## src/rtl/hazard_unit_if.sv

```systemverilog
// Hazard unit bus: decode addresses and pipelined control in, forwarding/stall/flush controls
// and performance counters out. The master side is the pipeline; the slave side is hazard_unit.
interface hazard_unit_if #(
    parameter int REG_AW = 5,
    parameter int CNT_W  = 32
);
    logic [REG_AW-1:0] Rs1D;
    logic [REG_AW-1:0] Rs2D;
    logic [REG_AW-1:0] RdD;
    logic [1:0]        ResultSrcE;
    logic              RegWriteM;
    logic              RegWriteW;
    logic              PCSrcE;

    logic [1:0]        ForwardAE;
    logic [1:0]        ForwardBE;
    logic              StallF;
    logic              StallD;
    logic              FlushD;
    logic              FlushE;
    logic [CNT_W-1:0]  StallCnt;
    logic [CNT_W-1:0]  FlushCnt;
    logic [CNT_W-1:0]  FwdCnt;

    modport master (
        output Rs1D, Rs2D, RdD, ResultSrcE, RegWriteM, RegWriteW, PCSrcE,
        input  ForwardAE, ForwardBE, StallF, StallD, FlushD, FlushE,
        input  StallCnt, FlushCnt, FwdCnt
    );

    modport slave (
        input  Rs1D, Rs2D, RdD, ResultSrcE, RegWriteM, RegWriteW, PCSrcE,
        output ForwardAE, ForwardBE, StallF, StallD, FlushD, FlushE,
        output StallCnt, FlushCnt, FwdCnt
    );
endinterface

```

## src/rtl/hazard_unit.sv

```systemverilog
// Forwarding, load-use stall and branch flush control for the 5-stage RV32I pipeline.
// Optional saturating performance counters are enabled by defining HAZARD_PERF_CNT_EN.
module hazard_unit #(
    parameter int REG_AW = 5,
    parameter int CNT_W  = 32
) (
    input logic         clk,
    input logic         reset,
    hazard_unit_if.slave bus
);
    logic [REG_AW-1:0] rs1_e, rs2_e, rd_e, rd_m, rd_w;
    logic [1:0]        fwd_a, fwd_b;
    logic              lw_stall;
    logic              stall, flush_d, flush_e;

    // x0 is hard-wired zero, so it never takes a forwarded value.
    function automatic logic [1:0] fwd_sel(
        input logic [REG_AW-1:0] rs,
        input logic [REG_AW-1:0] rdm,
        input logic [REG_AW-1:0] rdw,
        input logic              wem,
        input logic              wew
    );
        if (rs != '0 && rs == rdm && wem)      return 2'b10;
        else if (rs != '0 && rs == rdw && wew) return 2'b01;
        else                                   return 2'b00;
    endfunction

    // NOTE: every output of a combinational block gets a value before any branch, so no latch is inferred.
    always_comb begin
        lw_stall = (bus.ResultSrcE == 2'b01) && (rd_e != '0) &&
                   ((bus.Rs1D == rd_e) || (bus.Rs2D == rd_e));
        fwd_a    = fwd_sel(rs1_e, rd_m, rd_w, bus.RegWriteM, bus.RegWriteW);
        fwd_b    = fwd_sel(rs2_e, rd_m, rd_w, bus.RegWriteM, bus.RegWriteW);
        stall    = lw_stall & ~bus.PCSrcE;
        flush_d  = bus.PCSrcE;
        flush_e  = lw_stall | bus.PCSrcE;
        if (reset) begin
            fwd_a   = 2'b00;
            fwd_b   = 2'b00;
            stall   = 1'b0;
            flush_d = 1'b1;
            flush_e = 1'b1;
        end
    end

    assign bus.ForwardAE = fwd_a;
    assign bus.ForwardBE = fwd_b;
    assign bus.StallF    = stall;
    assign bus.StallD    = stall;
    assign bus.FlushD    = flush_d;
    assign bus.FlushE    = flush_e;

    // NOTE: state registers use non-blocking assignments so every flop samples pre-edge values.
    always_ff @(posedge clk) begin
        if (reset || flush_e) begin
            rs1_e <= '0;
            rs2_e <= '0;
            rd_e  <= '0;
        end else begin
            rs1_e <= bus.Rs1D;
            rs2_e <= bus.Rs2D;
            rd_e  <= bus.RdD;
        end
    end

    always_ff @(posedge clk) begin
        if (reset) begin
            rd_m <= '0;
            rd_w <= '0;
        end else begin
            rd_m <= rd_e;
            rd_w <= rd_m;
        end
    end

`ifdef HAZARD_PERF_CNT_EN
    logic [CNT_W-1:0] stall_cnt, flush_cnt, fwd_cnt;

    // Counters stick at all-ones instead of wrapping.
    always_ff @(posedge clk) begin
        if (reset) begin
            stall_cnt <= '0;
            flush_cnt <= '0;
            fwd_cnt   <= '0;
        end else begin
            if (stall && stall_cnt != '1)
                stall_cnt <= stall_cnt + CNT_W'(1);
            if (bus.PCSrcE && flush_cnt != '1)
                flush_cnt <= flush_cnt + CNT_W'(1);
            if ((fwd_a != 2'b00 || fwd_b != 2'b00) && fwd_cnt != '1)
                fwd_cnt <= fwd_cnt + CNT_W'(1);
        end
    end

    assign bus.StallCnt = stall_cnt;
    assign bus.FlushCnt = flush_cnt;
    assign bus.FwdCnt   = fwd_cnt;
`else
    assign bus.StallCnt = {CNT_W{1'b0}};
    assign bus.FlushCnt = {CNT_W{1'b0}};
    assign bus.FwdCnt   = {CNT_W{1'b0}};
`endif
endmodule
```

## src/flat_wrapper.sv

```systemverilog
// flat-port wrapper written by rule: the top's interface ports become plain ports
module hazard_unit_flat 
#(
    parameter int REG_AW = 5,
    parameter int CNT_W  = 32
)
  (clk, reset, bus_Rs1D, bus_Rs2D, bus_RdD, bus_ResultSrcE, bus_RegWriteM, bus_RegWriteW, bus_PCSrcE, bus_ForwardAE, bus_ForwardBE, bus_StallF, bus_StallD, bus_FlushD, bus_FlushE, bus_StallCnt, bus_FlushCnt, bus_FwdCnt);
  hazard_unit_if #(.REG_AW(REG_AW), .CNT_W(CNT_W)) bus_i ();
  input logic clk;
  input logic reset;
  input wire logic [$bits(bus_i.Rs1D)-1:0] bus_Rs1D;
  input wire logic [$bits(bus_i.Rs2D)-1:0] bus_Rs2D;
  input wire logic [$bits(bus_i.RdD)-1:0] bus_RdD;
  input wire logic [$bits(bus_i.ResultSrcE)-1:0] bus_ResultSrcE;
  input wire logic [$bits(bus_i.RegWriteM)-1:0] bus_RegWriteM;
  input wire logic [$bits(bus_i.RegWriteW)-1:0] bus_RegWriteW;
  input wire logic [$bits(bus_i.PCSrcE)-1:0] bus_PCSrcE;
  output wire logic [$bits(bus_i.ForwardAE)-1:0] bus_ForwardAE;
  output wire logic [$bits(bus_i.ForwardBE)-1:0] bus_ForwardBE;
  output wire logic [$bits(bus_i.StallF)-1:0] bus_StallF;
  output wire logic [$bits(bus_i.StallD)-1:0] bus_StallD;
  output wire logic [$bits(bus_i.FlushD)-1:0] bus_FlushD;
  output wire logic [$bits(bus_i.FlushE)-1:0] bus_FlushE;
  output wire logic [$bits(bus_i.StallCnt)-1:0] bus_StallCnt;
  output wire logic [$bits(bus_i.FlushCnt)-1:0] bus_FlushCnt;
  output wire logic [$bits(bus_i.FwdCnt)-1:0] bus_FwdCnt;
  assign bus_i.Rs1D = bus_Rs1D;
  assign bus_i.Rs2D = bus_Rs2D;
  assign bus_i.RdD = bus_RdD;
  assign bus_i.ResultSrcE = bus_ResultSrcE;
  assign bus_i.RegWriteM = bus_RegWriteM;
  assign bus_i.RegWriteW = bus_RegWriteW;
  assign bus_i.PCSrcE = bus_PCSrcE;
  assign bus_ForwardAE = bus_i.ForwardAE;
  assign bus_ForwardBE = bus_i.ForwardBE;
  assign bus_StallF = bus_i.StallF;
  assign bus_StallD = bus_i.StallD;
  assign bus_FlushD = bus_i.FlushD;
  assign bus_FlushE = bus_i.FlushE;
  assign bus_StallCnt = bus_i.StallCnt;
  assign bus_FlushCnt = bus_i.FlushCnt;
  assign bus_FwdCnt = bus_i.FwdCnt;
  hazard_unit #(.REG_AW(REG_AW), .CNT_W(CNT_W)) u_core (.clk(clk), .reset(reset), .bus(bus_i));
endmodule
```

## config.mk

```make
export PLATFORM = ihp-sg13g2
export DESIGN_NAME = hazard_unit_flat
export DESIGN_NICKNAME = d
export VERILOG_FILES = /design/src/rtl/hazard_unit_if.sv /design/src/rtl/hazard_unit.sv /design/src/flat_wrapper.sv
export SDC_FILE = /design/constraint.sdc
export NUM_CORES = 1
export LEC_CHECK = 0
export BUFFER_PORTS_ARGS = -buffer_cell sg13g2_buf_2
export CORE_AREA = 22 22 117 120
export DETAILED_ROUTE_END_ITERATION = 6
export DIE_AREA = 0 0 139 142
export PLACE_DENSITY = 0.62
export SYNTH_ARGS = -nofsm -noshare
export SYNTH_HDL_FRONTEND = slang
export SYNTH_SLANG_ARGS = --single-unit
```

## constraint.sdc

```tcl
create_clock -name clk -period 1 [get_ports clk]
set_input_delay 0.05 -clock clk [delete_from_list [all_inputs] [get_ports clk]]
set_output_delay 0.05 -clock clk [all_outputs]
set_load 0.01 [all_outputs]
```

## ihp-sg13g2_excerpts/config.mk

```make
# Some lines of ihp-sg13g2/config.mk
# A value set with ?= is a default, which the design's own settings replace.
export DONT_USE_CELLS += \
sg13g2_lgcp_1 \
sg13g2_sighold \
sg13g2_slgcp_1 \
sg13g2_dfrbp_2
export IO_PLACER_V ?= Metal2
export IO_PLACER_H ?= Metal3
export CORE_MARGIN ?= 17.5
export PLACE_DENSITY ?= 0.65
export MIN_ROUTING_LAYER    ?= Metal2
export MAX_ROUTING_LAYER    ?= Metal5
```

## ihp-sg13g2_excerpts/tech.lef

```lef
# Some lines of ihp-sg13g2/lef/sg13g2_tech.lef
LAYER Metal2
  TYPE ROUTING ;
  DIRECTION VERTICAL ;
  PITCH 0.48 ;
  WIDTH 0.20 ;
END Metal2
LAYER Metal3
  TYPE ROUTING ;
  DIRECTION HORIZONTAL ;
  PITCH 0.42 ;
  WIDTH 0.20 ;
END Metal3
LAYER Metal4
  TYPE ROUTING ;
  DIRECTION VERTICAL ;
  PITCH 0.48 ;
  WIDTH 0.20 ;
END Metal4
LAYER Metal5
  TYPE ROUTING ;
  DIRECTION HORIZONTAL ;
  PITCH 0.42 ;
  WIDTH 0.20 ;
END Metal5
# Some lines of ihp-sg13g2/lef/sg13g2_stdcell.lef
SITE CoreSite
  CLASS CORE ;
  SIZE 0.48 BY 3.78 ;
END CoreSite
```

## ihp-sg13g2_excerpts/setRC.tcl

```tcl
# Some lines of ihp-sg13g2/setRC.tcl
# Resistance in kohm and capacitance in pF, per um of wire. Final timing uses extracted values instead.
set_layer_rc -layer Metal2 -resistance 2.53519E-03 -capacitance 1.69121E-04
set_layer_rc -layer Metal3 -resistance 1.54329E-03 -capacitance 1.82832E-04
set_layer_rc -layer Metal4 -resistance 6.31424E-04 -capacitance 1.66454E-04
set_layer_rc -layer Metal5 -resistance 6.84051E-04 -capacitance 8.57431E-05
set_wire_rc -signal -resistance 2.07259E-03 -capacitance 1.73072E-04
set_wire_rc -clock -resistance 2.48603E-03 -capacitance 1.44812E-04
```

## ihp-sg13g2_excerpts/cells.lib

```liberty
/* An excerpt, not the whole library; the values are those that the flow read. It holds, for a
   selection of cell families, the type with the most total area after synthesis. Some cells of the
   worst setup path after layout are included. Delay tables are given for some arcs of that path,
   cut to the rows and columns near its slews and loads. Of an arc's conditions, only those that set
   its delay on the path are kept. The other tables are samples, cut to their first index points.
   Other cells, attributes and tables are omitted. */
/* ihp-sg13g2/lib/sg13g2_stdcell_typ_1p20V_25C.lib */
library (sg13g2_stdcell_typ_1p20V_25C) {
  delay_model : table_lookup;
  capacitive_load_unit (1,pf);
  leakage_power_unit : "1pW";
  time_unit : "1ns";
  voltage_unit : "1V";
  input_threshold_pct_fall : 50;
  input_threshold_pct_rise : 50;
  nom_temperature : 25;
  nom_voltage : 1.2;
  output_threshold_pct_fall : 50;
  output_threshold_pct_rise : 50;
  slew_lower_threshold_pct_fall : 20;
  slew_lower_threshold_pct_rise : 20;
  slew_upper_threshold_pct_fall : 80;
  slew_upper_threshold_pct_rise : 80;
  operating_conditions (sg13g2_stdcell_typ_1p20V_25C) {
    process : 1;
    temperature : 25;
    voltage : 1.2;
  }
  lu_table_template (TIMING_DELAY_7x7ds1) {
    variable_1 : input_net_transition;
    variable_2 : total_output_net_capacitance;
  }
  power_lut_template (passive_POWER_7x1ds1) {
    variable_1 : input_transition_time;
  }
  cell (sg13g2_buf_1) {
    area : 7.2576;
    cell_leakage_power : 110.317;
    pin (X) {
      direction : "output";
      function : "A";
    }
    pin (A) {
      direction : "input";
      capacitance : 0.00226339;
    }
  }
  cell (sg13g2_buf_2) {
    area : 9.072;
    pin (X) {
      direction : "output";
      function : "A";
      timing () {
        related_pin : "A";
        timing_sense : positive_unate;
        timing_type : combinational;
        cell_rise (TIMING_DELAY_7x7ds1) {
          index_1 ("0.0186, 0.0966");
          index_2 ("0.001, 0.0468");
          values ( \
            "0.0560683, 0.126202", \
            "0.0935084, 0.164723" \
          );
        }
      }
    }
    pin (A) {
      direction : "input";
      capacitance : 0.00261926;
    }
  }
  cell (sg13g2_dfrbpq_1) {
    area : 48.9888;
    cell_leakage_power : 510.516;
    pin (Q) {
      direction : "output";
      function : "IQ";
    }
    pin (CLK) {
      direction : "input";
      capacitance : 0.00276968;
      internal_power () {
        rise_power (passive_POWER_7x1ds1) {
          index_1 ("0.0186, 0.0966, 0.174");
          values ( \
            "0.0110468, 0.0106605, 0.0106869" \
          );
        }
      }
    }
    pin (D) {
      direction : "input";
      capacitance : 0.00141962;
    }
    pin (RESET_B) {
      direction : "input";
      capacitance : 0.00508666;
    }
    ff (IQ,IQN) {
      clear : "RESET_B'";
      clocked_on : "CLK";
      next_state : "D";
    }
  }
  cell (sg13g2_dfrbpq_2) {
    area : 50.8032;
    pin (Q) {
      direction : "output";
      function : "IQ";
      timing () {
        related_pin : "CLK";
        timing_sense : non_unate;
        timing_type : rising_edge;
        cell_rise (TIMING_DELAY_7x7ds1) {
          index_1 ("0.0186, 0.0966, 0.174");
          index_2 ("0.001, 0.0468");
          values ( \
            "0.167479, 0.239245", \
            "0.205028, 0.276785", \
            "0.230715, 0.302456" \
          );
        }
      }
    }
    pin (CLK) {
      direction : "input";
      capacitance : 0.00277906;
    }
    pin (D) {
      direction : "input";
      capacitance : 0.00142328;
    }
    pin (RESET_B) {
      direction : "input";
      capacitance : 0.00513072;
    }
    ff (IQ,IQN) {
      clear : "RESET_B'";
      clocked_on : "CLK";
      next_state : "D";
    }
  }
  cell (sg13g2_nand4_1) {
    area : 10.8864;
    pin (Y) {
      direction : "output";
      function : "!(A*B*C*D)";
      timing () {
        related_pin : "C";
        timing_sense : negative_unate;
        timing_type : combinational;
        cell_fall (TIMING_DELAY_7x7ds1) {
          index_1 ("0.0186, 0.0966");
          index_2 ("0.001, 0.0234");
          values ( \
            "0.0791897, 0.257114", \
            "0.10484, 0.287102" \
          );
        }
      }
    }
    pin (A) {
      direction : "input";
      capacitance : 0.00287103;
    }
    pin (B) {
      direction : "input";
      capacitance : 0.00301034;
    }
    pin (C) {
      direction : "input";
      capacitance : 0.00302907;
    }
    pin (D) {
      direction : "input";
      capacitance : 0.00299934;
    }
  }
  cell (sg13g2_nor2b_1) {
    area : 9.072;
    pin (Y) {
      direction : "output";
      function : "!(A+!B_N)";
      timing () {
        related_pin : "B_N";
        timing_sense : positive_unate;
        timing_type : combinational;
        cell_rise (TIMING_DELAY_7x7ds1) {
          index_1 ("0.0966, 0.174, 0.3294");
          index_2 ("0.001, 0.0234");
          values ( \
            "0.105429, 0.236985", \
            "0.126989, 0.258726", \
            "0.15766, 0.290193" \
          );
        }
      }
    }
    pin (A) {
      direction : "input";
      capacitance : 0.00292348;
    }
    pin (B_N) {
      direction : "input";
      capacitance : 0.00226593;
    }
  }
  cell (sg13g2_nor4_2) {
    area : 21.7728;
    pin (Y) {
      direction : "output";
      function : "!(A+B+C+D)";
      timing () {
        related_pin : "A";
        timing_sense : negative_unate;
        timing_type : combinational;
        cell_rise (TIMING_DELAY_7x7ds1) {
          index_1 ("0.0966, 0.174, 0.3294");
          index_2 ("0.001, 0.0468");
          values ( \
            "0.13666, 0.41212", \
            "0.153314, 0.431654", \
            "0.175937, 0.465974" \
          );
        }
      }
    }
    pin (A) {
      direction : "input";
      capacitance : 0.00575888;
    }
    pin (B) {
      direction : "input";
      capacitance : 0.00571716;
    }
    pin (C) {
      direction : "input";
      capacitance : 0.00567206;
    }
    pin (D) {
      direction : "input";
      capacitance : 0.00553397;
    }
  }
  cell (sg13g2_xnor2_1) {
    area : 14.5152;
    cell_leakage_power : 194.767;
    pin (Y) {
      direction : "output";
      function : "!(A^B)";
      timing () {
        related_pin : "B";
        timing_sense : positive_unate;
        timing_type : combinational;
        when : "A";
        cell_rise (TIMING_DELAY_7x7ds1) {
          index_1 ("0.0186, 0.0966, 0.174");
          index_2 ("0.001, 0.0234");
          values ( \
            "0.0680719, 0.134896", \
            "0.100331, 0.168662", \
            "0.121679, 0.190904" \
          );
        }
      }
    }
    pin (A) {
      direction : "input";
      capacitance : 0.00562179;
    }
    pin (B) {
      direction : "input";
      capacitance : 0.00508831;
    }
  }
}
```

# The excerpt's cells in the synthesized netlist
synth_cells_by_type:
  columns: ["lib_cell", "count", "total_area_um2"]
  rows:
  - ["dfrbpq_1", 25, 1224.7]
  - ["buf_1", 98, 711.2]
  - ["xnor2_1", 16, 232.2]
  - ["nor2b_1", 16, 145.2]
  - ["nand4_1", 4, 43.5]
  - ["other types (15)", 67, 693.1]
  - ["all cells", 226, 3050.0]

# Cell delays on the worst setup path of the routed design
# With extracted wires. A load is pins plus wire; the timer also models wire resistance, so a delay can differ from the table's value at that load.
layout_path_start:
  kind: "register to output"
  launch_clock_arrival_ns: 0.1903
layout_arcs:
  columns: ["lib_cell", "pins", "edges", "input_wire_delay_ns", "in_slew_ns", "load_pF", "cell_delay_ns", "t_out_ns"]
  rows:
  - ["dfrbpq_2", "CLK->Q", "rise->rise", 0.0000, 0.0443, 0.0157, 0.2028, 0.3931]
  - ["xnor2_1", "B->Y", "rise->rise", 0.0003, 0.0449, 0.0054, 0.0921, 0.4855]
  - ["nand4_1", "C->Y", "rise->fall", 0.0000, 0.0757, 0.0098, 0.1693, 0.6548]
  - ["nor4_2", "A->Y", "fall->rise", 0.0002, 0.1422, 0.0083, 0.1904, 0.8454]
  - ["nor2b_1", "B_N->Y", "rise->rise", 0.0001, 0.1320, 0.0033, 0.1286, 0.9741]
  - ["buf_2", "A->X", "rise->rise", 0.0000, 0.0646, 0.0154, 0.1004, 1.0745]
layout_capture:
  arrival_ns: 1.0747
  required_time_ns: 0.9500
  slack_ns: -0.1247

==> reports/qor.csv <==
stage,metric,value,unit
synthesis,Post-Syn Area,0.00305,mm2
synthesis,Yosys warning count,1,
layout,share of cells above drive strength 1,25.2,%
pwr,P per Cell Area,543,mW/mm2
floorplanning,area of the core,0.00894,mm2
routing,1st-iter DRT viols,73,
min_path,startpoint of the worst hold path,bus_Rs1D[3],
clock_network,clock slew seen by the registers of the worst setup and hold paths,0.05,ns
synthesis,Syn Inst Count,226,
routing,routed length per instance,21.9,um
routing,Detail Route Metal4 WL,63,um
worst_setup_path,r2r endpoint,u_core.rs2_e[1],
layout,antenna diode instance count,0,
global_routing,pin count of the biggest net entering global routing,9,
clock_network,insertion delay to the later sink of the worst-skew pair,0.19,ns
clock_network,maximum buffer depth of the clock tree,2,
routing,vias,1122,
layout,Layout area overhead,29.9,%
routing,count of TritonRoute iterations in the first routing pass,4,
timing,setup repair after global routing missed its margin,true,
worst_setup_path,WP data arrival,1.07,ns
timing,highest achievable clock rate,0.889,GHz
min_path,capture endpoint of the worst hold path,u_core.rs1_e[3],
pwr,final total power,2150,uW
timing,count of endpoints failing hold in the final timing report,0,
global_routing,wire length of the first global-routing pass,9.52,mm
routing,Total Routed Length,6.86,mm
worst_setup_path,Critical Path Fanout Max,3,
layout,number of nets in the layout,334,
global_routing,final global-route overflow total,0,
floorplanning,Rows,25,
timing,shortest period the worst path allows,1.12,ns
synthesis,number of flip-flops and latches in the synthesized netlist,25,
timing,final setup violation count,16,
worst_setup_path,startpoint of the worst setup timing path,u_core.rs2_e[4],
floorplanning,Die Y-Extent,142,um
timing,final setup slack of the worst path,-0.125,ns
routing,remaining antenna violation count after routing,0,
routing,Metal2 wire length,4.14,mm
synthesis,share of synthesized area occupied by flip-flops and latches,40.2,%
routing,top sig layer,Metal4,
place,final weighted congestion in routability-driven placement,0.557,
synthesis,post-synthesis cell type with the largest combined area,sg13g2_dfrbpq_1,
worst_setup_path,cell depth of the worst flop-to-flop path,8,
worst_setup_path,Setup crit end kind,output port,
routing,Metal3 wire len,2.65,mm
pwr,Lkg Pwr,0.324,uW
timing,final count of pins violating max slew,0,
floorplanning,area enclosed by the die boundary,0.0197,mm2
clock_network,CTS tree,done,
clock_network,number of clock buffers inserted by TritonCTS,5,
global_routing,total global-route track usage,4.64,%
worst_setup_path,internal reg-to-reg setup slack,-0.06,ns
clock_network,clock tree root driver cell,sg13g2_buf_4,
synthesis,most area-consuming cells after synthesis,"sg13g2_dfrbpq_1, sg13g2_buf_1, sg13g2_xnor2_1",
floorplanning,Die Wd,139,um
min_path,cell count of the worst hold path,3,
timing,slew margin rel.,93.2,%
timing,actual slew at the worst max-slew pin,0.171,ns
timing,share of the cycle needed by the critical path after routing,112,%
min_path,min-delay worst type,input port to flop,
run_status,failing checks,negative setup slack,
layout,share of the core filled with cells,44.3,%
worst_setup_path,startpoint types,flop,
worst_setup_path,classification of the worst setup path,flop to output port,
synthesis,fraction of post-synthesis cell area in the top cell type by area,40.2,%
global_routing,vias in the first global route,1271,
global_routing,antenna violations before repair,0,
routing,DRC errors left,0,
run_status,result of the run,finished with violations,
worst_setup_path,launching point of the worst reg2reg path,u_core.rd_e[2],
synthesis,synthesized area per cell,13.5,um2
clock_network,H-Tree Level Count,2,
timing,number of max-fanout violations in the final report,0,
timing,final clock skew,0.00278,ns
place,Port Buffers,29,
floorplanning,tap cells,0,
clock_network,clock sink count,25,
worst_setup_path,endpoint required time on the critical path,0.95,ns
place,detailed placement HPWL,5.82,mm
routing,DR vias/cell,3.58,
floorplanning,effective utilization at floorplan,34.1,%
floorplanning,I/O pin total,126,
synthesis,synth unique cells,20,
pwr,worst IR drop on VDD,3160,uV
flow_run,number of maximum-capacitance constraint violations,0,
logic make-up after synthesis:
family | after synthesis | synth area share (%)
xor+xnor | 30 | 14.3
simple gates | 50 | 16.0
buf+inv | 116 | 28.1
flops | 25 | 40.2
other cells | 2 | 0.476
compound gates | 3 | 0.951
flip-flops by register name (all words and copies together), names as in the netlist:
name          flops
u_core.rs2_e      5
u_core.rd_e       5
u_core.rd_m       5
u_core.rs1_e      5
u_core.rd_w       5
cell usage in the layout, fill, tap and decap left out, drive strengths merged, types with 2 or more instances in the layout:
master,netlist,routed
tiehi,1,25
o21ai,2,2
xnor2,16,16
nor2,18,18
inv,16,19
dfrbpq,25,25
nand4,4,4
nand2,2,2
dlygate4sd3,0,5
nor2b,16,16
xor2,14,14
tielo,1,96
nor4,6,6
buf,100,60
nor3,3,3
cell type report:
type,count,area [um2]
Clock buffer,5,72.6
Tie cell,121,878
Timing Repair Buffer,60,622
Multi-Input combinational cell,83,1030
Inverter,16,87.1
Sequential cell,25,1250
Clock inverter,3,16.3
Fill cell,564,4970
how the worst max path moves through the flow:
stage / endpoint / slack, ns / cells past startpoint
after global placement: u_core.rd_e[3] / -0.01 / 6
after detailed placement: u_core.rd_e[3] / -0.07 / 6
after floorplan: u_core.rd_e[0] / 0.07 / 7
after CTS: bus_FlushE / -0.1 / 6
after global routing: bus_ForwardAE[1] / -0.23 / 5
final: bus_ForwardBE[1] / -0.12 / 5
cells in the mapped netlist:
library cell	count
sg13g2_a22oi_1	1
sg13g2_nor4_1	6
sg13g2_or4_1	1
sg13g2_nand2_1	2
sg13g2_o21ai_1	2
sg13g2_tielo	1
sg13g2_buf_4	1
sg13g2_dfrbpq_1	25
sg13g2_nor2_2	9
sg13g2_nor3_2	2
sg13g2_nor2b_1	16
sg13g2_buf_1	98
sg13g2_nor2_1	9
sg13g2_nor3_1	1
sg13g2_xnor2_1	16
sg13g2_inv_1	16
sg13g2_nand4_1	4
sg13g2_tiehi	1
sg13g2_buf_16	1
sg13g2_xor2_1	14
routing by layer:
layer	global-route usage, %	up-vias
Metal5	0	-
Metal4	0	0
Metal3	6.59	12
Metal2	12.8	443
Metal1	-	667
power breakdown:
part / total, uW / internal (uW) / switching (uW)
logic: 331 / 134 / 197
clock network: 408 / 194 / 214
registers: 1410 / 1390 / 20.5
total: 2150 / 1720 / 431
critical path: stages, from the launching register on:
cell,delay [ns]
sg13g2_dfrbpq_2,0.20
sg13g2_xnor2_1,0.09
sg13g2_nand4_1,0.17
sg13g2_nor4_2,0.19
sg13g2_nor2b_1,0.13
sg13g2_buf_2,0.10
metrics by stage:
stage	instances	hold slack, ns	setup TNS [ns]	setup slack, ns	instance area (um2)
after floorplan	345	0.103	0	0.0654	3910
after global placement	283	0.204	-0.0570	-0.0111	3480
after detailed placement	283	0.205	-0.827	-0.0677	3480
after CTS	306	0.00420	-0.814	-0.0999	3780
after global routing	313	0.00619	-2.35	-0.229	3960
final	313	0.0192	-1.02	-0.125	3960
timing repair:
item,4_1_cts,5_1_grt
gates resized for setup,21,18
hold buffers,4,1
setup buffers,11,7
setup endpoints to repair,21,22
pin swaps,10,5
hold endpoints to repair,4,1
Power figures use the tool's default switching activity.
